Note: the PDK is modified. The flow below ran on ASAP7 with modified .lib files, in which the cells' delays, pin capacitances and power were randomly rescaled. The results are therefore not those of the original ASAP7. The other PDK files (.lef, .gds, wire RC) are unchanged.

--- src/rtl/hba_pkg.sv ---
// Shared HBA bus definitions: default widths, arbiter state encoding and
// the maximum number of bus masters an arbiter may serve.
package hba_pkg;

  localparam int HBA_DBUS_WIDTH        = 8;
  localparam int HBA_PERIPH_ADDR_WIDTH = 4;
  localparam int HBA_REG_ADDR_WIDTH    = 8;
  localparam int HBA_ADDR_WIDTH        = HBA_PERIPH_ADDR_WIDTH + HBA_REG_ADDR_WIDTH;
  localparam int HBA_MAX_MASTERS       = 8;

  typedef enum logic [1:0] {
    ARB_IDLE    = 2'd0,
    ARB_GRANTED = 2'd1,
    ARB_RELEASE = 2'd2
  } arb_state_e;

  // Width of a master index; never narrower than one bit.
  function automatic int hba_ptr_width(input int n);
    return (n > 1) ? $clog2(n) : 1;
  endfunction

endpackage

--- src/rtl/hba_rr_picker.sv ---
// Round-robin winner selection: searches upward from ptr+1, wrapping modulo
// NUM_MASTERS; the first asserted request wins. Purely combinational.
module hba_rr_picker #(
  parameter int NUM_MASTERS = 2,
  parameter int PTR_W       = 1
) (
  input  logic [NUM_MASTERS-1:0] req,
  input  logic [PTR_W-1:0]       ptr,
  output logic [NUM_MASTERS-1:0] win_oh,
  output logic [PTR_W-1:0]       win_idx,
  output logic                   any_req
);

  localparam int unsigned NM = NUM_MASTERS;

  logic             found;
  logic [PTR_W-1:0] cand;

  // Rotating priority search starting just above the last owner
  always_comb begin
    win_oh  = '0;
    win_idx = ptr;
    found   = 1'b0;
    cand    = '0;
    for (int unsigned k = 1; k <= NM; k++) begin
      cand = PTR_W'((32'(ptr) + k) % NM);
      if (!found && req[cand]) begin
        found   = 1'b1;
        win_idx = cand;
      end
    end
    if (found) begin
      win_oh[win_idx] = 1'b1;
    end
  end

  assign any_req = |req;

endmodule

--- src/rtl/hba_arbiter_rr.sv ---
// Round-robin HBA bus arbiter with grant-gated master-to-slave bus mux.
// Guarantees idle bus cycles between owners (RELEASE then IDLE).
// Optional select-without-xferack timeout: define HBA_ARB_TIMEOUT_EN.
module hba_arbiter_rr
  import hba_pkg::*;
#(
  parameter int NUM_MASTERS    = 2,
  parameter int DBUS_WIDTH     = HBA_DBUS_WIDTH,
  parameter int ADDR_WIDTH     = HBA_ADDR_WIDTH,
  parameter int TIMEOUT_CYCLES = 255
) (
  input  logic                              hba_clk,
  input  logic                              hba_reset_n,
  input  logic [NUM_MASTERS-1:0]            hba_mrequest,
  output logic [NUM_MASTERS-1:0]            hba_mgrant,
  input  logic [NUM_MASTERS*ADDR_WIDTH-1:0] hba_abus_m,
  input  logic [NUM_MASTERS-1:0]            hba_rnw_m,
  input  logic [NUM_MASTERS-1:0]            hba_select_m,
  input  logic [NUM_MASTERS*DBUS_WIDTH-1:0] hba_dbus_m,
  input  logic                              hba_xferack,
  output logic [ADDR_WIDTH-1:0]             hba_abus,
  output logic                              hba_rnw,
  output logic                              hba_select,
  output logic [DBUS_WIDTH-1:0]             hba_dbus_wr,
  output logic                              hba_arb_err
);

  localparam int          PTR_W = hba_ptr_width(NUM_MASTERS);
  localparam int unsigned NM    = NUM_MASTERS;

  if (NUM_MASTERS < 2 || NUM_MASTERS > HBA_MAX_MASTERS) begin : g_bad_cfg
    $error("hba_arbiter_rr: NUM_MASTERS out of range");
  end

  arb_state_e             state_q, state_d;
  logic [NUM_MASTERS-1:0] grant_q, grant_d;
  logic [PTR_W-1:0]       ptr_q, ptr_d;
  logic [NUM_MASTERS-1:0] pick_oh;
  logic [PTR_W-1:0]       pick_idx;
  logic                   any_req;
  logic                   owner_req;
  logic                   timeout_hit;

  hba_rr_picker #(
    .NUM_MASTERS(NUM_MASTERS),
    .PTR_W      (PTR_W)
  ) u_picker (
    .req    (hba_mrequest),
    .ptr    (ptr_q),
    .win_oh (pick_oh),
    .win_idx(pick_idx),
    .any_req(any_req)
  );

  assign owner_req = |(hba_mrequest & grant_q);

  // State, grant and last-owner pointer registers
  always_ff @(posedge hba_clk) begin
    if (!hba_reset_n) begin
      state_q <= ARB_IDLE;
      grant_q <= '0;
      ptr_q   <= PTR_W'(NUM_MASTERS - 1);
    end else begin
      state_q <= state_d;
      grant_q <= grant_d;
      ptr_q   <= ptr_d;
    end
  end

  // Next-state: grant from IDLE, hold while owner requests, one RELEASE cycle
  always_comb begin
    state_d = state_q;
    grant_d = grant_q;
    ptr_d   = ptr_q;
    case (state_q)
      ARB_IDLE: begin
        if (any_req) begin
          grant_d = pick_oh;
          ptr_d   = pick_idx;
          state_d = ARB_GRANTED;
        end
      end
      ARB_GRANTED: begin
        // A timed-out owner keeps the pointer, so it becomes lowest priority
        if (!owner_req || timeout_hit) begin
          grant_d = '0;
          state_d = ARB_RELEASE;
        end
      end
      ARB_RELEASE: begin
        grant_d = '0;
        state_d = ARB_IDLE;
      end
      default: begin
        grant_d = '0;
        state_d = ARB_IDLE;
      end
    endcase
  end

  // Outputs: registered grant, bus fields OR-ed over grant-gated masters
  always_comb begin
    hba_mgrant  = grant_q;
    hba_abus    = '0;
    hba_dbus_wr = '0;
    hba_rnw     = 1'b0;
    hba_select  = 1'b0;
    for (int unsigned i = 0; i < NM; i++) begin
      hba_abus    = hba_abus | (hba_abus_m[i*ADDR_WIDTH +: ADDR_WIDTH] & {ADDR_WIDTH{grant_q[i]}});
      hba_dbus_wr = hba_dbus_wr | (hba_dbus_m[i*DBUS_WIDTH +: DBUS_WIDTH] & {DBUS_WIDTH{grant_q[i]}});
      hba_rnw     = hba_rnw | (hba_rnw_m[i] & grant_q[i]);
      hba_select  = hba_select | (hba_select_m[i] & grant_q[i]);
    end
  end

`ifdef HBA_ARB_TIMEOUT_EN
  localparam int CNT_W = ($clog2(TIMEOUT_CYCLES + 1) < 8) ? 8 : $clog2(TIMEOUT_CYCLES + 1);

  logic [CNT_W-1:0] cnt_q, cnt_d;
  logic             err_q;

  // Timeout counter and one-cycle error pulse
  always_ff @(posedge hba_clk) begin
    if (!hba_reset_n) begin
      cnt_q <= '0;
      err_q <= 1'b0;
    end else begin
      cnt_q <= cnt_d;
      err_q <= timeout_hit;
    end
  end

  // Count granted select cycles without xferack; fire on the limit
  always_comb begin
    cnt_d       = '0;
    timeout_hit = 1'b0;
    if (state_q == ARB_GRANTED && !hba_xferack) begin
      if (hba_select) begin
        if (cnt_q == CNT_W'(TIMEOUT_CYCLES - 1)) begin
          timeout_hit = owner_req;
        end else begin
          cnt_d = cnt_q + 1'b1;
        end
      end else begin
        cnt_d = cnt_q;
      end
    end
  end

  assign hba_arb_err = err_q;
`else
  logic unused_cfg;

  assign timeout_hit = 1'b0;
  assign hba_arb_err = 1'b0;
  assign unused_cfg  = hba_xferack ^ (TIMEOUT_CYCLES != 0);
`endif

endmodule

--- config.mk ---
export PLATFORM = asap7
export DESIGN_NAME = hba_arbiter_rr
export DESIGN_NICKNAME = d
export VERILOG_FILES = /design/src/rtl/hba_pkg.sv /design/src/rtl/hba_rr_picker.sv /design/src/rtl/hba_arbiter_rr.sv
export SDC_FILE = /design/constraint.sdc
export NUM_CORES = 1
export LEC_CHECK = 0
export ABC_AREA = 1
export BC_NLDM_LIB_FILES = /design/modified/asap7sc7p5t_AO_RVT_FF_nldm_211120.lib /design/modified/asap7sc7p5t_INVBUF_RVT_FF_nldm_220122.lib /design/modified/asap7sc7p5t_OA_RVT_FF_nldm_211120.lib /design/modified/asap7sc7p5t_SIMPLE_RVT_FF_nldm_211120.lib /design/modified/asap7sc7p5t_SEQ_RVT_FF_nldm_220123.lib
export BUFFER_PORTS_ARGS = -buffer_cell BUFx4_ASAP7_75t_R
export CORE_AREA = 1 1 5.7 5.9
export CORNER = BC
export DETAILED_ROUTE_END_ITERATION = 6
export DIE_AREA = 0 0 6.7 6.9
export GPL_ROUTABILITY_DRIVEN = 0
export PLACE_DENSITY = 0.88
export SLEW_MARGIN = 30
export SYNTH_ARGS = -nofsm -noshare
export SYNTH_HDL_FRONTEND = slang
export SYNTH_SLANG_ARGS = --single-unit
--- constraint.sdc ---
# times in ps, capacitances in fF
create_clock -name hba_clk -period 400 [get_ports hba_clk]
set_input_delay 60 -clock hba_clk [delete_from_list [all_inputs] [get_ports hba_clk]]
set_output_delay 60 -clock hba_clk [all_outputs]
set_load 2 [all_outputs]
--- asap7_excerpts/config.mk ---
# From asap7/config.mk (excerpt)
# A value set with ?= is a default, which the design's own settings replace.
export DONT_USE_CELLS          = *x1p*_ASAP7* *xp*_ASAP7*
export DONT_USE_CELLS          += SDF* ICG*
export IO_PLACER_H             ?= M4
export IO_PLACER_V             ?= M5
export PLACE_DENSITY ?= 0.60
export MIN_ROUTING_LAYER       ?= M2
export MIN_CLK_ROUTING_LAYER   ?= M4
export MAX_ROUTING_LAYER       ?= M7
--- asap7_excerpts/tech.lef ---
# From asap7/lef/asap7_tech_1x_201209.lef (excerpt)
LAYER M1
  TYPE ROUTING ;
  DIRECTION VERTICAL ;
  PITCH 0.036 ;
  WIDTH 0.018 ;
END M1
LAYER M2
  TYPE ROUTING ;
  DIRECTION HORIZONTAL ;
  WIDTH 0.018 ;
  PITCH 0.045 0.036 ;
END M2
LAYER M3
  TYPE ROUTING ;
  DIRECTION VERTICAL ;
  PITCH 0.036 ;
  WIDTH 0.018 ;
END M3
LAYER M4
  TYPE ROUTING ;
  DIRECTION HORIZONTAL ;
  PITCH 0.048 ;
  WIDTH 0.024 ;
END M4
LAYER M5
  TYPE ROUTING ;
  DIRECTION VERTICAL ;
  PITCH 0.048 ;
  WIDTH 0.024 ;
END M5
LAYER M6
  TYPE ROUTING ;
  DIRECTION HORIZONTAL ;
  PITCH 0.064 ;
  WIDTH 0.032 ;
END M6
LAYER M7
  TYPE ROUTING ;
  DIRECTION VERTICAL ;
  PITCH 0.064 ;
  WIDTH 0.032 ;
  TYPE ROUTING ;
  DIRECTION VERTICAL ;
END M7
# From asap7/lef/asap7sc7p5t_28_R_1x_220121a.lef (excerpt)
SITE asap7sc7p5t
  CLASS CORE ;
  SIZE 0.054 BY 0.270 ;
END asap7sc7p5t
--- asap7_excerpts/setRC.tcl ---
# From asap7/setRC.tcl (excerpt)
# kohm/um and fF/um, for estimates until the routed wires are extracted.
set_layer_rc -layer M2 -resistance 4.62311E-02 -capacitance 1.84542E-01
set_layer_rc -layer M3 -resistance 3.63251E-02 -capacitance 1.53955E-01
set_layer_rc -layer M4 -resistance 2.03083E-02 -capacitance 1.89434E-01
set_layer_rc -layer M5 -resistance 1.93005E-02 -capacitance 1.71593E-01
set_layer_rc -layer M6 -resistance 1.18619E-02 -capacitance 1.76146E-01
set_layer_rc -layer M7 -resistance 1.25311E-02 -capacitance 1.47030E-01
set_wire_rc -signal -resistance 3.23151E-02 -capacitance 1.73323E-01
set_wire_rc -clock -resistance 5.13971E-02 -capacitance 1.44549E-01
--- asap7_excerpts/modified/cells.lib ---
/* modified .lib: these are not the original PDK's values */
/* An excerpt, not the whole library; the values are the modified ones that the flow read. Cells:
   for some kinds of gate, the type with the most total area after synthesis of run 1. It also
   covers part of the worst setup path after synthesis of run 1. Delay tables are given for some
   arcs of that path, cut to the rows and columns near its slews and loads. Of an arc's conditions,
   only those that set its delay on the path are kept. Further tables are examples, with their first
   few index points only. All files have the units and conditions of the first. Everything else is
   left out. */
/* /design/modified/asap7sc7p5t_AO_RVT_FF_nldm_211120.lib (modified) */
library (asap7sc7p5t_AO_RVT_FF_nldm_211120) {
  delay_model : table_lookup;
  capacitive_load_unit (1,ff);
  leakage_power_unit : "1pW";
  time_unit : "1ps";
  voltage_unit : "1V";
  nom_voltage : 0.77;
  lu_table_template (delay_template_7x7_x1) {
    variable_1 : input_net_transition;
    variable_2 : total_output_net_capacitance;
  }
  power_lut_template (power_template_7x7_x1) {
    variable_1 : input_transition_time;
    variable_2 : total_output_net_capacitance;
  }
  cell (AO22x1_ASAP7_75t_R) {
    area : 0.13122;
    leakage_power () {
      value : 148.787;
    }
    pin (Y) {
      direction : output;
      function : "(A1 * A2) + (B1 * B2)";
      max_capacitance : 46.08;
      timing () {
        related_pin : "B1";
        timing_sense : positive_unate;
        timing_type : combinational;
        when : "(!A1 * A2 * B2)";
        cell_fall (delay_template_7x7_x1) {
          index_1 ("10, 20");
          index_2 ("1.44, 2.88");
          values ( \
            "24.2673, 28.7514", \
            "27.7803, 32.2024" \
          );
        }
      }
      internal_power () {
        related_pin : "B2";
        when : "(!A1 * !A2 * B1)";
        rise_power (power_template_7x7_x1) {
          index_1 ("5, 10");
          index_2 ("0.72, 1.44");
          values ( \
            "0.115206, 0.119917", \
            "0.111297, 0.115733" \
          );
        }
      }
    }
    pin (A1) {
      direction : input;
      capacitance : 0.352853;
    }
    pin (A2) {
      direction : input;
      capacitance : 0.383429;
    }
    pin (B1) {
      direction : input;
      capacitance : 0.373563;
    }
    pin (B2) {
      direction : input;
      capacitance : 0.39621;
    }
  }
}
/* /design/modified/asap7sc7p5t_INVBUF_RVT_FF_nldm_220122.lib (modified) */
library (asap7sc7p5t_INVBUF_RVT_FF_nldm_211120) {
  lu_table_template (delay_template_7x7_x1) {
    variable_1 : input_net_transition;
    variable_2 : total_output_net_capacitance;
  }
  cell (BUFx2_ASAP7_75t_R) {
    area : 0.0729;
    leakage_power () {
      value : 120.03;
    }
    pin (Y) {
      direction : output;
      function : "A";
      max_capacitance : 92.16;
      timing () {
        related_pin : "A";
        timing_sense : positive_unate;
        timing_type : combinational;
        cell_fall (delay_template_7x7_x1) {
          index_1 ("10, 20, 40");
          index_2 ("1.44, 2.88, 5.76, 11.52");
          values ( \
            "15.033, 17.2451, 21.0313, 27.9712", \
            "18.1586, 20.3794, 24.1683, 31.066", \
            "22.9131, 25.2633, 29.1814, 36.1697" \
          );
        }
      }
    }
    pin (A) {
      direction : input;
      capacitance : 0.582812;
    }
  }
  cell (INVx2_ASAP7_75t_R) {
    area : 0.05832;
    leakage_power () {
      value : 94.587;
    }
    pin (Y) {
      direction : output;
      function : "!A";
      max_capacitance : 92.16;
      timing () {
        related_pin : "A";
        timing_sense : negative_unate;
        timing_type : combinational;
        cell_fall (delay_template_7x7_x1) {
          index_1 ("10, 20, 40");
          index_2 ("1.44, 2.88, 5.76");
          values ( \
            "7.71268, 10.6264, 15.3961", \
            "9.69842, 13.587, 19.5284", \
            "12.1712, 17.4264, 25.3594" \
          );
        }
      }
    }
    pin (A) {
      direction : input;
      capacitance : 1.43929;
    }
  }
}
/* /design/modified/asap7sc7p5t_OA_RVT_FF_nldm_211120.lib (modified) */
library (asap7sc7p5t_OA_RVT_FF_nldm_211120) {
  lu_table_template (delay_template_7x7_x1) {
    variable_1 : input_net_transition;
    variable_2 : total_output_net_capacitance;
  }
  cell (OAI21x1_ASAP7_75t_R) {
    area : 0.11664;
    leakage_power () {
      value : 166.666;
    }
    pin (Y) {
      direction : output;
      function : "(!A1 * !A2) + (!B)";
      max_capacitance : 46.08;
      timing () {
        related_pin : "A1";
        timing_sense : negative_unate;
        timing_type : combinational;
        cell_rise (delay_template_7x7_x1) {
          index_1 ("5, 10");
          index_2 ("0.72, 1.44, 2.88");
          values ( \
            "9.53012, 11.925, 16.5587", \
            "11.4119, 13.7692, 18.4171" \
          );
        }
      }
    }
    pin (A1) {
      direction : input;
      capacitance : 1.04094;
    }
    pin (A2) {
      direction : input;
      capacitance : 0.906293;
    }
    pin (B) {
      direction : input;
      capacitance : 1.15827;
    }
  }
}
/* /design/modified/asap7sc7p5t_SIMPLE_RVT_FF_nldm_211120.lib (modified) */
library (asap7sc7p5t_SIMPLE_RVT_FF_nldm_250407) {
  lu_table_template (delay_template_7x7) {
    variable_1 : input_net_transition;
    variable_2 : total_output_net_capacitance;
  }
  power_lut_template (power_template_7x7) {
    variable_1 : input_transition_time;
    variable_2 : total_output_net_capacitance;
  }
  cell (NAND2x1_ASAP7_75t_R) {
    area : 0.08748;
    cell_leakage_power : 120.488;
    leakage_power () {
      value : 120.488;
    }
    pin (Y) {
      direction : output;
      function : "(!A) + (!B)";
      max_capacitance : 46.08;
      timing () {
        related_pin : "A";
        timing_sense : negative_unate;
        timing_type : combinational;
        cell_rise (delay_template_7x7) {
          index_1 ("5, 10, 20");
          index_2 ("0.72, 1.44");
          values ( \
            "7.83249, 9.85477", \
            "9.48792, 11.5223", \
            "12.4172, 14.8378" \
          );
        }
      }
      internal_power () {
        related_pin : "B";
        rise_power (power_template_7x7) {
          index_1 ("5, 10");
          index_2 ("0.72, 1.44, 2.88");
          values ( \
            "0.233093, 0.254846, 0.274749", \
            "0.212594, 0.231467, 0.253419" \
          );
        }
      }
    }
    pin (A) {
      direction : input;
      capacitance : 0.927923;
    }
    pin (B) {
      direction : input;
      capacitance : 0.929273;
    }
  }
  cell (NOR3x2_ASAP7_75t_R) {
    area : 0.2916;
    cell_leakage_power : 171.643;
    leakage_power () {
      value : 171.643;
    }
    pin (Y) {
      direction : output;
      function : "(!A * !B * !C)";
      max_capacitance : 92.16;
      timing () {
        related_pin : "A";
        timing_sense : negative_unate;
        timing_type : combinational;
        cell_rise (delay_template_7x7) {
          index_1 ("5, 10");
          index_2 ("1.44, 2.88");
          values ( \
            "11.7744, 15.3347", \
            "14.1293, 17.7059" \
          );
        }
      }
    }
    pin (A) {
      direction : input;
      capacitance : 2.69744;
    }
    pin (B) {
      direction : input;
      capacitance : 2.63696;
    }
    pin (C) {
      direction : input;
      capacitance : 2.44765;
    }
  }
  cell (TIELOx1_ASAP7_75t_R) {
    area : 0.04374;
    cell_leakage_power : 2.76148;
    leakage_power () {
      value : 2.76148;
    }
    pin (L) {
      direction : output;
      function : "0";
    }
  }
}
/* /design/modified/asap7sc7p5t_SEQ_RVT_FF_nldm_220123.lib (modified) */
library (asap7sc7p5t_SEQ_RVT_FF_nldm_220123) {
  lu_table_template (delay_template_7x7) {
    variable_1 : input_net_transition;
    variable_2 : total_output_net_capacitance;
  }
  power_lut_template (passive_power_template_7x1) {
    variable_1 : input_transition_time;
  }
  cell (DFFHQNx1_ASAP7_75t_R) {
    area : 0.2916;
    leakage_power () {
      value : 259.201;
    }
    pin (QN) {
      direction : output;
      function : "IQN";
      max_capacitance : 46.08;
      timing () {
        related_pin : "CLK";
        timing_sense : non_unate;
        timing_type : rising_edge;
        cell_rise (delay_template_7x7) {
          index_1 ("5, 10");
          index_2 ("0.72, 1.44");
          values ( \
            "51.9825, 57.1127", \
            "54.4048, 59.4737" \
          );
        }
      }
    }
    pin (CLK) {
      direction : input;
      capacitance : 0.51679;
      internal_power () {
        when : "(!D * !QN)";
        fall_power (passive_power_template_7x1) {
          index_1 ("5, 10");
          values ( \
            "0.554753, 0.550275" \
          );
        }
      }
    }
    pin (D) {
      direction : input;
      capacitance : 0.615136;
    }
    ff (IQN,IQNN) {
      clocked_on : "CLK";
      next_state : "!D";
    }
  }
}
# results with the modified .lib
## The excerpt's cells in the synthesized netlist of run 1

Cells by type:

| cell type | count | area (µm²) |
|---|---|---|
| AO22x1 | 22 | 2.887 |
| DFFHQNx1 | 5 | 1.458 |
| NAND2x1 | 8 | 0.700 |
| BUFx2 | 5 | 0.364 |
| NOR3x2 | 1 | 0.292 |
| INVx2 | 4 | 0.233 |
| OAI21x1 | 2 | 0.233 |
| TIELOx1 | 1 | 0.044 |
| other types (8) | 16 | 1.589 |
| all cells | 64 | 7.800 |

## Slew, load and delay along the worst setup path after synthesis of run 1

Ideal clock, no wire load.

- Path type: register -> output
- Clock arrival at the launching flip-flop: 0.0 ps

Arcs:

| cell type | arc | transitions | slew at the input (ps) | output load (fF) | arc delay (ps) |
|---|---|---|---|---|---|
| DFFHQNx1 | CLK -> QN | rise -> rise | 0.0 | 1.44 | 54.7 |
| INVx2 | A -> Y | rise -> fall | 26.8 | 4.36 | 18.3 |
| BUFx2 | A -> Y | fall -> fall | 22.7 | 5.32 | 24.3 |
| AO22x1 | B1 -> Y | fall -> fall | 16.5 | 2.00 | 28.3 |

- Arrival time: 125.6 ps
- Required time: 340.0 ps
- Setup slack: 214.4 ps

# results with the modified .lib
==> results of run 1 <==
## final cells by class
class / count / share of cell area [%]
inverter: 10 / 3.29
tap: 34 / 6.21
multi-input combinational: 43 / 33.9
timing repair buffer: 71 / 45.4
clock buffer: 4 / 1.83
sequential: 5 / 9.13
tie: 1 / 0.274
## power groups by stage
stage,Combinational [mW],Sequential (mW),Clock (mW)
after floorplan,0.0263,0.0183,0
after global placement,0.0530,0.0184,0
after detailed placement,0.0535,0.0184,0
after CTS,0.0536,0.0181,0.0181
after global routing,0.0555,0.0182,0.0191
final,0.0532,0.0181,0.0180
## synth_stat cells
cell type  count  share of area [%]
BUFx2          5                4.7
OAI21x1        2                3.0
INVx3          1               0.93
AO22x1        22                 37
NAND2x2        2                3.7
DFFHQNx1       5                 19
NOR2x2         1                1.9
TIELOx1        1               0.56
INVx1          5                2.8
AO21x1         1                1.1
NOR3x2         1                3.7
NAND3x1        2                4.1
INVx2          4                3.0
OA21x2         1                1.3
NAND2x1        8                9.0
AOI21x1        3                4.5
## sequential cells by signal, indices dropped and copies added (netlist names)
name and flops:
hba_mgrant 2, ptr_q 1, state_q 2
## kinds of logic (layout without fill, tap and decap cells)
group                  Yosys count  count (layout)  share of synthesized area, %
other                            1               1                         0.561
and+or+nand+nor                 14              14                          22.4
AOI/OAI and AO/OA               29              29                          46.9
buffers and inverters           15              85                          11.4
DFF                              5               5                          18.7
## per-layer routing
layer | vias up | wire (um) | part of all wire [%] | global-route usage (%)
M5 | 0 | 23 | 8.0 | 3.43
M7 | - | 0 | 0 | 0
M4 | 30 | 67 | 23 | 5.85
M3 | 90 | 103 | 36 | 12.4
M1 | 367 | - | - | -
M6 | 0 | 0 | 0 | 0
M2 | 450 | 93 | 32 | 16.3
## worst min-delay path by stage
| stage | to | slack (ps) |
|---|---|---|
| 3_3_place_gp | hba_mgrant[0] | 71 |
| 2_1_floorplan | ptr_q | 52 |
| 3_5_place_dp | ptr_q | 71 |
| 5_1_grt | ptr_q | 40 |
| 6_report | ptr_q | 42 |
| 4_1_cts | ptr_q | 42 |
## worst max-delay path, delay by kind of cell (launching register included)
family                 cells  cell delay [ps]
flip-flops                 1               59
buffers and inverters      2               53
AO/OA/AOI/OAI              1               34
==> metrics.csv, run 1 <==
metric,value,unit
DRC,0,
CTS Buffer Depth,2,
HP Class,input port to flop,
Layout Nets,184,
"most common cell after layout, fill and taps aside",BUFx4,
Final WS setup,162,ps
Filler cells,126,
Rel. slew slack,79.3,%
TritonCTS buffer count,3,
power share of the clock group,20.1,%
All-Layer GR Usage,7.58,%
total core area,21.3,um^2
Detail Placement HPWL,255,um
Max Freq,4210,MHz
Layout Cells excl Fill,168,
max-slew violations,0,
critical register-to-register path endpoint,state_q[0],
Worst-Margin Slew,66.2,ps
max cap viols,0,
min cycle time layout,238,ps
Seq pwr share,20.2,%
H-tree levels,1,
drt total wl,288,um
reg2reg path depth,4,
Cells on Worst Hold Path,2,
synthesized cell area,7.80,um^2
Ant. Diodes,0,
CP startpoint kind,flop,
CP Data Required Time,340,ps
CTS tree,done,
hold slack,41.9,ps
status,"complete, no violations",
Die H,6.90,um
clk root buf,BUFx2,
vias in the first global route,891,
worst-path fanout max,25,
DR pass1 iterations,2,
Post-CTS Setup Inserts,0,
pwr/cell area,5590,mW/mm^2
vias per cell,5.58,
register area share after synthesis,18.7,%
final setup vio count,0,
P_int,0.0563,mW
syn_area_per_cell,0.122,um^2
Setup WS pre-CTS,194,ps
Post-CTS Resized,0,
Post-Place Cell Area,15.7,um^2
switching power share of the total,36.9,%
critical hold path startpoint,hba_reset_n,
grt total ovfl,0,
Clock transition at path regs,9,ps
Initial Utilization,36.6,%
largest net degree at the start of global routing,26,
DIE WIDTH,6.70,um
DR iter-0 viols,22,
Max Clock Skew,0.879,ps
I/O pin cnt,74,
row cnt,17,
sw power,0.0329,mW
wire per inst,1.71,um
Arrival @ worst endpoint,178,ps
area of the multi-input gates,5.41,um^2
PortBufs,71,
CP Capture Type,output port,
clk sink count,5,
global-route wire length before repair,439,um
fin crit share,59.4,%
Final Cell Area,16.0,um^2
layout cell share with drive strength beyond 1,63.4,%
critical path's largest stage delay,59,ps
leakage,15.1,nW
crit path kind,flop to output port,
crit path cell chain,INVx2 > AO22x1 > BUFx4,
post-layout util,74.9,%
vias post-DR,937,
Clock Latency Late Sink,26,ps
crit path launch,hba_mgrant[1],
sequential cell area,1.46,um^2
RSZ-0062 raised after global routing,no,
Fin. Hold Viols,0,
crit path capture,hba_dbus_wr[3],
Yosys Warn Count,1,
Tot Pwr,0.0892,mW
FF-to-FF setup slack,222,ps
r2r startpoint,hba_mgrant[1],
placed instance count,164,
# hold bufs at CTS,0,
slowest CP cell,DFFHQNx1,
register bit total from synthesis,5,
setup TNS,0,ps
Worst VDD drop,1.70,mV
Mapped Cells,64,
"commonest non-fill, non-tap cells in the layout","BUFx4, AO22x1, NAND2x1",
Syn-to-layout area delta,105,%
ANT nets after route,0,
syn_nets,113,
full die area,46.2,um^2
"Distinct cells, synth",16,
logic gate share of total power,59.6,%
No activity file was read; power rests on OpenSTA's default activity.
==> run 2, diff against run 1 <==
--- a/config.mk
+++ b/config.mk
@@ -5,15 +5,15 @@
 export SDC_FILE = /design/constraint.sdc
 export NUM_CORES = 1
 export LEC_CHECK = 0
-export ABC_AREA = 1
+export ABC_AREA = 0
 export BC_NLDM_LIB_FILES = /design/modified/asap7sc7p5t_AO_RVT_FF_nldm_211120.lib /design/modified/asap7sc7p5t_INVBUF_RVT_FF_nldm_220122.lib /design/modified/asap7sc7p5t_OA_RVT_FF_nldm_211120.lib /design/modified/asap7sc7p5t_SIMPLE_RVT_FF_nldm_211120.lib /design/modified/asap7sc7p5t_SEQ_RVT_FF_nldm_220123.lib
 export BUFFER_PORTS_ARGS = -buffer_cell BUFx4_ASAP7_75t_R
-export CORE_AREA = 1 1 5.7 5.9
+export CORE_AREA = 1 1 5.8 6
 export CORNER = BC
 export DETAILED_ROUTE_END_ITERATION = 6
-export DIE_AREA = 0 0 6.7 6.9
+export DIE_AREA = 0 0 6.8 7
 export GPL_ROUTABILITY_DRIVEN = 0
-export PLACE_DENSITY = 0.88
+export PLACE_DENSITY = 0.8
 export SLEW_MARGIN = 30
 export SYNTH_ARGS = -nofsm -noshare
 export SYNTH_HDL_FRONTEND = slang
==> constraint.sdc (replaced) <==
# times in ps, capacitances in fF
create_clock -name hba_clk -period 230 [get_ports hba_clk]
set_input_delay 34.5 -clock hba_clk [delete_from_list [all_inputs] [get_ports hba_clk]]
set_output_delay 34.5 -clock hba_clk [all_outputs]
set_load 2 [all_outputs]
# results with the modified .lib
==> metrics.csv, run 2 <==
metric,value,unit
slowest CP cell,DFFHQNx1,
Max Freq,4520,MHz
fin crit share,96.1,%
Ant. Diodes,0,
grt total ovfl,0,
register bit total from synthesis,5,
Layout Cells excl Fill,165,
DIE WIDTH,6.80,um
CP Buf/Inv Count,3,
max cap viols,0,
HP Class,input port to flop,
clk sink count,5,
"most common cell after layout, fill and taps aside",BUFx4,
CTS Buffer Depth,2,
final setup vio count,0,
critical path's largest stage delay,55,ps
wire per inst,1.56,um
Clock Latency Late Sink,26,ps
H-tree levels,1,
routed wl M3,97,um
hold slack,26.8,ps
Syn-to-layout area delta,126,%
vias per cell,5.48,
Post-CTS Setup Inserts,0,
Fin. Hold Viols,0,
largest net degree at the start of global routing,18,
Yosys Warn Count,1,
global-route wire length before repair,389,um
RSZ-0062 raised after global routing,no,
min cycle time layout,221,ps
post-synth top area share,42.4,%
Initial Utilization,29.5,%
TritonCTS buffer count,3,
Synth Flop Type,DFFHQNx1,
DRC,0,
most numerous cell in the Yosys netlist,AO22x1,
full die area,47.6,um^2
# hold bufs at CTS,0,
total core area,23.1,um^2
CP startpoint kind,flop,
PortBufs,71,
register area share after synthesis,21.4,%
Post-CTS Resized,0,
vias post-DR,904,
crit path cell chain,INVx1 > BUFx3 > AO22x1 > BUFx4,
top post-synthesis cells by area,"AO22x1, DFFHQNx1, BUFx2, AND4x2, AND3x1",
"Distinct cells, synth",16,
All-Layer GR Usage,6.51,%
post-layout util,66.6,%
I/O pin cnt,74,
cell family with most CP delay,buffers and inverters,
CP Capture Type,output port,
Worst VDD drop,3.49,mV
pwr/cell area,9670,mW/mm^2
status,"complete, no violations",
asr flop ratio synth,0,%
DR pass1 iterations,2,
Routed M2 length,82,um
clk root buf,BUFx2,
synthesized cell area,6.81,um^2
Layout Nets,179,
Detail Placement HPWL,232,um
syn_area_per_cell,0.124,um^2
Mapped Cells,55,
layout cell share with drive strength beyond 1,65.1,%
Arrival @ worst endpoint,187,ps
worst-path fanout max,17,
Max Clock Skew,1.19,ps
drt total wl,258,um
Clock transition at path regs,9,ps
Worst-Margin Slew,55.6,ps
placed instance count,161,
max-slew violations,0,
vias in the first global route,864,
row cnt,18,
DR iter-0 viols,12,
Synth area leader,AO22x1,
CP Data Required Time,196,ps
M4 WL post-DR,54,um
syn_nets,104,
Rel. slew slack,82.6,%
leakage,14.7,nW
Synth top cells by count,"AO22x1, BUFx2, DFFHQNx1",
ANT nets after route,0,
crit path kind,flop to output port,
"commonest non-fill, non-tap cells in the layout","BUFx4, AO22x1, DFFHQNx1",
setup TNS,0,ps
Die H,7,um
CTS tree,done,
run 2: changes by cell type in the layout (fill, tap and decap cells not counted), sizes merged, moves of 2 or more:
cell   before  now
NAND2      10    2
INV        10    4
BUF        75   79
AND3        0    3
AND4        0    3
AOI21       3    1
NAND3       2    0
run 2: where the power goes:
| part | internal (mW) | switching (mW) | total, mW |
|---|---|---|---|
| sequential | 0.0289 | 0.00321 | 0.0321 |
| clock | 0.0173 | 0.0136 | 0.0309 |
| combinational | 0.0515 | 0.0341 | 0.0857 |
run 2: cell families (layout without fill, tap and decap cells):
family	after synthesis	after routing	share of synthesized area, %
compound gates	29	29	54.4
simple gates	11	11	15.6
buf+inv	9	83	7.92
flops	5	5	21.4
other cells	1	1	0.642
run 2: per-stage QoR:
step | worst slack (ps) | power [mW] | cell area [um^2]
after global placement | 27.6 | 0.118 | 15.1
final | 8.99 | 0.149 | 15.4
after CTS | 8.32 | 0.150 | 15.4
after global routing | 1.65 | 0.155 | 15.4
after floorplan | 29.7 | 0.0698 | 6.81
after detailed placement | 24.8 | 0.119 | 15.1
run 2: final timing paths:
kind / depth (start not counted) / slack (ps) / end / from
setup / recovery: 4 / 9 / hba_abus[2] / hba_mgrant[0]
setup reg to reg: 3 / 31 / ptr_q / state_q[0]
hold reg to reg: 2 / 69 / state_q[0] / state_q[1]
hold / removal: 3 / 27 / state_q[0] / hba_mrequest[1]
run 2: final cells by class:
class | instances | area, um^2
Multi-Input combinational cell | 40 | 4.77
Tie cell | 1 | 0.0437
Clock buffer | 4 | 0.292
Sequential cell | 5 | 1.46
Tap cell | 36 | 1.05
Inverter | 4 | 0.175
Timing Repair Buffer | 75 | 7.60
Fill cell | 152 | 7.71
run 2: worst register-to-register path: stages, from the launching register on:
cell and delay [ps]:
DFFHQNx1 75, AND3x1 49, NOR2x1 16, OR3x2 51
run 2: per-layer routing:
metal	global-route usage (%)	share of wire [%]	up-vias
M3	10.9	38	81
M6	0	0	0
M1	-	-	366
M7	0	0	-
M4	3.90	21	32
M5	4.26	9.3	0
M2	13.5	32	425
==> run 3, diff against run 2 <==
--- a/config.mk
+++ b/config.mk
@@ -8,12 +8,14 @@
 export ABC_AREA = 0
 export BC_NLDM_LIB_FILES = /design/modified/asap7sc7p5t_AO_RVT_FF_nldm_211120.lib /design/modified/asap7sc7p5t_INVBUF_RVT_FF_nldm_220122.lib /design/modified/asap7sc7p5t_OA_RVT_FF_nldm_211120.lib /design/modified/asap7sc7p5t_SIMPLE_RVT_FF_nldm_211120.lib /design/modified/asap7sc7p5t_SEQ_RVT_FF_nldm_220123.lib
 export BUFFER_PORTS_ARGS = -buffer_cell BUFx4_ASAP7_75t_R
-export CORE_AREA = 1 1 5.8 6
+export CAP_MARGIN = 20
+export CORE_AREA = 2 2 6.8 7
 export CORNER = BC
 export DETAILED_ROUTE_END_ITERATION = 6
-export DIE_AREA = 0 0 6.8 7
+export DIE_AREA = 0 0 8.8 9
 export GPL_ROUTABILITY_DRIVEN = 0
 export PLACE_DENSITY = 0.8
+export SETUP_SLACK_MARGIN = 15.0
 export SLEW_MARGIN = 30
 export SYNTH_ARGS = -nofsm -noshare
 export SYNTH_HDL_FRONTEND = slang
# results with the modified .lib
==> metrics.csv, run 3 (synthesis results as in run 2) <==
metric,value,unit
"most common cell after layout, fill and taps aside",BUFx4,
Tot Pwr,0.151,mW
fin crit share,86.2,%
DRC,0,
HP Class,input port to flop,
leakage,14.8,nW
Worst-Margin Slew,56.9,ps
grt total ovfl,0,
Post-CTS Resized,0,
crit path cell chain,AND3x1 > NOR2x1 > OR3x2,
routed wl M3,123,um
critical path's largest stage delay,76,ps
full die area,79.2,um^2
RSZ-0062 raised after global routing,no,
critical register-to-register path endpoint,ptr_q,
Setup WS pre-CTS,23.1,ps
CP startpoint kind,flop,
max-slew violations,0,
reg2reg path depth,3,
Detail Placement HPWL,326,um
TritonCTS buffer count,3,
Arrival @ worst endpoint,219,ps
Layout Nets,180,
layout cell share with drive strength beyond 1,65.4,%
worst-path fanout max,5,
DR iter-0 viols,21,
vias per cell,5.62,
Worst VDD drop,3.15,mV
PortBufs,71,
final setup vio count,0,
CP Capture Type,flop,
status,"complete, no violations",
vias in the first global route,877,
critical hold path startpoint,hba_mrequest[1],
"commonest non-fill, non-tap cells in the layout","BUFx4, AO22x1, DFFHQNx1, BUFx3",
hold slack,27.1,ps
Clock transition at path regs,9,ps
vias post-DR,921,
clk root buf,BUFx2,
All-Layer GR Usage,5.32,%
FF-to-FF setup slack,32,ps
setup TNS,0,ps
ANT nets after route,0,
Post-CTS Setup Inserts,0,
row cnt,17,
# hold bufs at CTS,0,
Clock Latency Late Sink,26,ps
wire per inst,2.19,um
slowest CP cell,DFFHQNx1,
pwr/cell area,9810,mW/mm^2
crit path kind,flop to flop,
clk sink count,5,
max cap viols,0,
min cycle time layout,198,ps
CTS Buffer Depth,2,
CP Data Required Time,251,ps
Max Clock Skew,0.875,ps
largest net degree at the start of global routing,15,
global-route wire length before repair,512,um
M4 WL post-DR,73,um
Rel. slew slack,82.2,%
DIE WIDTH,8.80,um
r2r startpoint,state_q[0],
Filler cells,119,
Initial Utilization,31.6,%
Final WS setup,31.8,ps
Max Freq,5050,MHz
CTS tree,done,
Die H,9,um
H-tree levels,1,
I/O pin cnt,74,
crit path launch,state_q[0],
post-layout util,71.5,%
crit path capture,ptr_q,
Syn-to-layout area delta,126,%
Ant. Diodes,0,
Fin. Hold Viols,0,
drt total wl,359,um
Routed M2 length,132,um
DR pass1 iterations,2,
total core area,21.6,um^2
-- run 3: layout make-up --
cell class	count	area (um^2)	share of cell area, %
clock buffer	4	0.292	1.89
timing repair buffer	76	7.68	49.9
sequential	5	1.46	9.46
tie	1	0.0437	0.284
tap	34	0.991	6.43
multi-input combinational	40	4.77	30.9
inverter	4	0.175	1.14
-- run 3: power breakdown --
| part | total (mW) | internal [mW] | leakage (nW) | switching, mW |
|---|---|---|---|---|
| Combinational | 0.0876 | 0.0522 | 13.2 | 0.0354 |
| Sequential | 0.0323 | 0.0289 | 1.35 | 0.00343 |
| Clock | 0.0312 | 0.0173 | 0.240 | 0.0139 |
-- run 3: how the worst min path moves through the flow --
stage                            end  depth (start not counted)
after floorplan           state_q[0]                          2
after global placement    state_q[0]                          3
after detailed placement  state_q[0]                          3
after CTS                 state_q[0]                          3
after global routing      state_q[0]                          3
final                     state_q[0]                          3
-- run 3: layer usage --
metal / GRT usage [%] / up-vias / part of all wire, %
M5: 2.57 / 0 / 8.4
M2: 10.9 / 426 / 37
M4: 5.03 / 30 / 20
M6: 0 / 0 / 0
M7: 0 / - / 0
M3: 8.11 / 97 / 34
M1: - / 368 / -
-- run 3: per-stage QoR --
stage / area [um^2] / instances
finish: 15.4 / 164
global route: 15.4 / 164
CTS: 15.4 / 164
detailed placement: 15.1 / 160
global placement: 15.1 / 160
floorplan: 6.81 / 55
-- run 3: critical path, delay by kind of cell (launching register included) --
kind | cells | cell delay [ps]
DFF | 1 | 76
and+or+nand+nor | 3 | 116
